### src/rtl/hazard_dispatcher.sv
// rtl/hazard_dispatcher.sv - dependency-aware dispatcher from one fetch stream to NUM_CORES in-order cores
module hazard_dispatcher #(
  parameter int NUM_CORES = 2,
  parameter int DEPTH     = 8,
  parameter int INSTR_W   = 32
) (
  input  logic                                   clk,
  input  logic                                   rst,
  input  logic [INSTR_W-1:0]                     in_instr,
  input  logic                                   in_valid,
  output logic                                   in_ready,
  output logic [NUM_CORES*INSTR_W-1:0]           out_instr,
  output logic [NUM_CORES-1:0]                   out_valid,
  input  logic [NUM_CORES-1:0]                   out_ready,
  input  logic [NUM_CORES-1:0]                   retire,
  output logic [NUM_CORES*$clog2(DEPTH+1)-1:0]   q_count
);

  localparam int CW = $clog2(DEPTH + 1);
  localparam int AW = $clog2(DEPTH);
  localparam int PW = (NUM_CORES > 1) ? $clog2(NUM_CORES) : 1;

  // Per-core circular queues.
  logic [INSTR_W-1:0] mem    [NUM_CORES][DEPTH];
  logic [AW-1:0]      rd_ptr [NUM_CORES];
  logic [AW-1:0]      wr_ptr [NUM_CORES];
  logic [CW-1:0]      cnt    [NUM_CORES];

  // In-flight register per core; only the operand keys matter once popped.
  logic [11:0]          infl_src [NUM_CORES];
  logic [11:0]          infl_dst [NUM_CORES];
  logic [NUM_CORES-1:0] infl_valid;

  logic [PW-1:0]        rr_ptr;

  logic [NUM_CORES-1:0] hit;
  logic [NUM_CORES-1:0] full;
  logic [NUM_CORES-1:0] pop;
  logic [NUM_CORES-1:0] push;
  logic [PW-1:0]        target;
  logic                 sel_ok;
  logic                 sel_nohit;
  logic                 accept;

  logic [11:0]          new_src;
  logic [11:0]          new_dst;

  function automatic logic [11:0] src_key(input logic [INSTR_W-1:0] x);
    return {x[23], x[10:0]};
  endfunction

  function automatic logic [11:0] dst_key(input logic [INSTR_W-1:0] x);
    return {x[22], x[21:11]};
  endfunction

  // RAW, WAR or WAW between the incoming instruction and one tracked entry.
  function automatic logic conflict(input logic [11:0] n_src, input logic [11:0] n_dst,
                                    input logic [11:0] e_src, input logic [11:0] e_dst);
    return (n_src == e_dst) || (n_dst == e_src) || (n_dst == e_dst);
  endfunction

  assign new_src = src_key(in_instr);
  assign new_dst = dst_key(in_instr);

  // Hazard scan of every live queue slot and in-flight register, using pre-edge state.
  always_comb begin
    logic [AW-1:0] off;
    hit = '0;
    off = '0;
    for (int c = 0; c < NUM_CORES; c++) begin
      for (int i = 0; i < DEPTH; i++) begin
        off = AW'(i) - rd_ptr[c];
        if ((CW'(off) < cnt[c]) &&
            conflict(new_src, new_dst, src_key(mem[c][i]), dst_key(mem[c][i]))) begin
          hit[c] = 1'b1;
        end
      end
      if (infl_valid[c] && conflict(new_src, new_dst, infl_src[c], infl_dst[c])) begin
        hit[c] = 1'b1;
      end
    end
  end

  // Target choice: single hit steers, multiple hits stall, no hit goes round-robin.
  always_comb begin
    int n_hits;
    int best_d;
    int d;
    logic hit_full;
    logic [PW-1:0] hit_idx;
    n_hits    = 0;
    best_d    = NUM_CORES;
    d         = 0;
    hit_full  = 1'b0;
    hit_idx   = '0;
    target    = '0;
    sel_ok    = 1'b0;
    sel_nohit = 1'b0;
    for (int c = 0; c < NUM_CORES; c++) begin
      full[c] = (cnt[c] == CW'(DEPTH));
    end
    for (int c = 0; c < NUM_CORES; c++) begin
      if (hit[c]) begin
        n_hits   = n_hits + 1;
        hit_idx  = PW'(c);
        hit_full = full[c];
      end
    end
    if (n_hits == 0) begin
      sel_nohit = 1'b1;
      for (int c = 0; c < NUM_CORES; c++) begin
        if (!full[c]) begin
          d = (c - int'(rr_ptr) + NUM_CORES) % NUM_CORES;
          if (d < best_d) begin
            best_d = d;
            target = PW'(c);
          end
        end
      end
      sel_ok = (best_d < NUM_CORES);
    end else if (n_hits == 1) begin
      target = hit_idx;
      sel_ok = !hit_full;
    end
  end

  assign in_ready = in_valid ? sel_ok : ~(&full);
  assign accept   = in_valid && sel_ok;

  // Per-core handshake decode and registered-state views on the outputs.
  always_comb begin
    out_instr = '0;
    q_count   = '0;
    for (int c = 0; c < NUM_CORES; c++) begin
      out_valid[c] = (cnt[c] != '0);
      pop[c]       = out_valid[c] && out_ready[c];
      push[c]      = accept && (target == PW'(c));
      if (out_valid[c]) begin
        out_instr[c*INSTR_W +: INSTR_W] = mem[c][rd_ptr[c]];
      end
      q_count[c*CW +: CW] = cnt[c];
    end
  end

  // Queue storage, pointers, counts, in-flight tracking and round-robin pointer.
  always_ff @(posedge clk) begin
    if (rst) begin
      for (int c = 0; c < NUM_CORES; c++) begin
        rd_ptr[c] <= '0;
        wr_ptr[c] <= '0;
        cnt[c]    <= '0;
      end
      infl_valid <= '0;
      rr_ptr     <= '0;
    end else begin
      for (int c = 0; c < NUM_CORES; c++) begin
        if (push[c]) begin
          mem[c][wr_ptr[c]] <= in_instr;
          wr_ptr[c]         <= wr_ptr[c] + 1'b1;
        end
        if (pop[c]) begin
          rd_ptr[c]     <= rd_ptr[c] + 1'b1;
          infl_src[c]   <= src_key(mem[c][rd_ptr[c]]);
          infl_dst[c]   <= dst_key(mem[c][rd_ptr[c]]);
          infl_valid[c] <= 1'b1;
        end else if (retire[c]) begin
          infl_valid[c] <= 1'b0;
        end
        if (push[c] && !pop[c]) begin
          cnt[c] <= cnt[c] + CW'(1);
        end else if (!push[c] && pop[c]) begin
          cnt[c] <= cnt[c] - CW'(1);
        end
      end
      if (accept && sel_nohit) begin
        rr_ptr <= (target == PW'(NUM_CORES - 1)) ? '0 : target + 1'b1;
      end
    end
  end

endmodule

### config.mk
export PLATFORM = asap7
export DESIGN_NAME = hazard_dispatcher
export DESIGN_NICKNAME = d
export VERILOG_FILES = /design/src/rtl/hazard_dispatcher.sv
export SDC_FILE = /design/constraint.sdc
export NUM_CORES = 1
export LEC_CHECK = 0
export BUFFER_PORTS_ARGS = -buffer_cell BUFx4_ASAP7_75t_R
export CAP_MARGIN = 20
export CORE_UTILIZATION = 49
export CORNER = WC
export DETAILED_ROUTE_END_ITERATION = 16
export GPL_ROUTABILITY_DRIVEN = 1
export PLACE_DENSITY_LB_ADDON = 0.2
export SLEW_MARGIN = 20
export SYNTH_ARGS = -nofsm -noshare
export SYNTH_HDL_FRONTEND = slang
export SYNTH_SLANG_ARGS = --single-unit
### constraint.sdc
# times in ps, capacitances in fF
create_clock -name clk -period 1350 [get_ports clk]
set_clock_uncertainty 20 [all_clocks]
set_input_delay 67.5 -clock clk [delete_from_list [all_inputs] [get_ports clk]]
set_output_delay 67.5 -clock clk [all_outputs]
set_load 10 [all_outputs]
==> flow_metrics.py <==
metrics = {
    "synth": {
        "synthCells": 4118,
        "synth_ff_type": "DFFHQNx1",
        "yosysSeqAreaShare_pct": 31.8,
        "async_flop_share_pct": 0,
        "synthAdderAreaFrac_pct": 0.308,
        "syn_nets": 4158,
        "avgSynthCellArea_um2": 0.130,
        "synthXorXnorAreaFrac_pct": 19.7,
        "synth_compound_area_share_pct": 18.8,
        "synth_top_area_share_pct": 31.8,
        "netlist_area_um2": 534,
        "ys_warn_count": 1,
        "ys_ff_latch": 583,
        "synth.area.top_cells": "DFFHQNx1 32%, XNOR2x2 17%, AO21x1 11%, NOR2x1 9.2%, OA211x2 4.1%",
        "synth_comb_area_leader": "simple AND/OR/NAND/NOR gates",
        "synth_commonest_cells": "654 x AO21x1, 583 x DFFHQNx1, 565 x NOR2x1",
        "synth.distinct_cells": 44,
        "synth_most_common_cell": "AO21x1",
        "yosys.area.top_type": "DFFHQNx1",
        "synthSimpleGateAreaFrac_pct": 21.5,
    },
    "timing": {
        "worstMarginPinSlew_ps": 290,
        "layout_min_cycle_time_ps": 1114,
        "max_freq_mhz": 898,
        "worst_slack_ps": 236,
        "slew_violations": 0,
        "final.setup.tns_ps": 0,
        "hold_viol": 0,
        "holdWs_ps": 10.3,
        "rsz0062_at_grt": "no",
        "setup_viol": 0,
        "max_slew_margin_pct": 9.41,
        "fin_crit_sh_pct": 82.5,
    },
    "job": {
        "drv_cap": 0,
    },
    "floorplanning": {
        "core.rowCount": 122,
        "core_area_mm2": 0.00109,
        "start_util_pct": 49.2,
        "die_y_um": 35.0,
        "die_area_mm2": 0.00123,
        "die-width_um": 35.0,
        "pin_count": 114,
    },
    "clocking": {
        "clk_latency_ps": 146,
        "htreeDepth": 2,
        "cts_buffers": 36,
        "cts.reportedPaths.clkPinSlew_ps": 24,
        "cts_sinks": 583,
        "cts_tree": "done",
        "cts_buffer_depth": 3,
        "ctsResizeCount": 0,
        "root_buffer": "BUFx8",
    },
    "placed_design": {
        "pre_cts_ws_ps": 240,
        "dpl_cell_area_um2": 528,
        "dp_cells": 4226,
        "io_buffers": 113,
        "dp_hpwl_um": 8960,
        "finalWeightedCongestion": 0.575,
    },
    "setup_path": {
        "startpoint_type": "flip-flop",
        "path_max_fanout": 52,
        "worstSetupPathType": "reg -> reg",
        "cp-end-kind": "flip-flop",
        "arrival_ps": 1223,
        "crit_required_ps": 1459,
    },
    "global_routing": {
        "first_global_vias": 30600,
        "track_usage_pct": 13.3,
        "grt_overflow_total": 0,
        "grt_pass1_wl_um": 19800,
        "grt_max_degree": 75,
    },
    "layout": {
        "multi_input_area_um2": 322,
        "syn2layout_area_growth_pct": 2.51,
        "antenna_cells": 0,
        "finalInstanceArea_um2": 548,
        "fin_cells": 4332,
        "nNetsFinal": 4039,
        "area.sequential_um2": 170,
        "fillers": 5626,
        "final_core_util_pct": 50.4,
        "drive_gt1_share_pct": 34.3,
    },
    "pwr": {
        "p_sw_mw": 0.815,
        "switching_share_pct": 38.0,
        "ir_worst_vdd_uv": 1400,
        "power.density_mw_per_mm2": 3920,
        "p_comb_share_pct": 51.7,
        "power.leakage_nw": 6440,
        "p_total_mw": 2.15,
        "seqPwrFrac_pct": 32.4,
        "internal-power_mw": 1.32,
        "clkPwrFrac_pct": 15.9,
    },
    "run_status": {
        "status": "complete, no violations",
    },
    "min_path": {
        "hold_class": "in -> reg",
    },
    "routing": {
        "wl_um": 14000,
        "first_pass_iters": 5,
        "vias": 36500,
        "first_iter_violations": 837,
        "ant_nets": 0,
        "drc": 0,
        "routed_via_density": 8.43,
        "drt-wirelength-per-cell_um": 3.24,
    },
}
[routing by layer]
metal  wire length [um]  GRT usage, %  share of wire [%]
M2                 5730          33.4                 41
M6                    0             0                  0
M5                  241          1.90                1.7
M4                 1250          1.94                8.9
M7                    0             0                  0
M3                 6810          27.1                 49
[registers in the layout (all words and copies together) (netlist names)]
| register | cells |
|---|---|
| cnt | 8 |
| rr_ptr | 1 |
| infl_dst | 24 |
| wr_ptr | 6 |
| infl_valid | 2 |
| infl_src | 24 |
| rd_ptr | 6 |
| mem | 512 |
[worst max-delay path, cell delays in order (launching register included)]
cell and delay [ps]:
DFFHQNx3 158, BUFx6f 80, AO21x1 52, AO221x1 49, MAJx2 49, AO32x1 56
AND5x1 69, NAND3x1 25, AOI21x1 102, AND2x2 71, AND4x1 125, BUFx5 118
NOR2x1 33, AO21x1 38
[cells by family after synthesis]
family,count (synthesis)
simple gates,1269
compound gates,1015
xor+xnor,655
buf+inv,584
flops,583
fa+ha+maj,12
[layout make-up]
class / count / area share [%]
Sequential cell: 583 / 31.1
Clock inverter: 7 / 0.218
Tap cell: 306 / 1.63
Multi-Input combinational cell: 2951 / 58.7
Clock buffer: 58 / 2.77
Inverter: 206 / 1.66
Timing Repair Buffer: 221 / 3.94
[cell usage in the layout (no fill, tap or decap), types with 97 or more instances in the layout]
cell type  netlist  routed
XOR2x2          97      97
NOR2x1         565     565
OR3x1          104     104
BUFx4            0     113
OR4x1          124     124
AO21x1         654     654
XNOR2x2        553     553
AND2x2         108     108
INVx1          206     200
OA211x2        186     186
NAND2x1        208     208
DFFHQNx1       583     577
[path summary, 6_finish.rpt]
| path | startpoint | end | slack (ps) | cells after the start |
|---|---|---|---|---|
| max | rd_ptr[0][1] | mem[0][467] | 236 | 13 |
| min | in_instr[31] | mem[0][95] | 10 | 4 |
| max reg2reg | rd_ptr[0][1] | mem[0][467] | 236 | 13 |
| min reg2reg | mem[0][91] | mem[0][91] | 78 | 2 |
[power by group through the flow]
stage                     Clock (mW)  Sequential [mW]  Combinational [mW]
final                          0.341            0.695                1.11
after global routing           0.354            0.702                1.15
after CTS                      0.341            0.694                1.10
after detailed placement           0            0.707                1.10
after global placement             0            0.708                1.10
after floorplan                    0            0.668               0.953
[what timing repair did]
action,4_1_cts,5_1_grt
endpoints found under the hold margin,143,0
setup buffers,0,0
hold buffers,38,0
No activity file was read; power rests on OpenSTA's default activity.
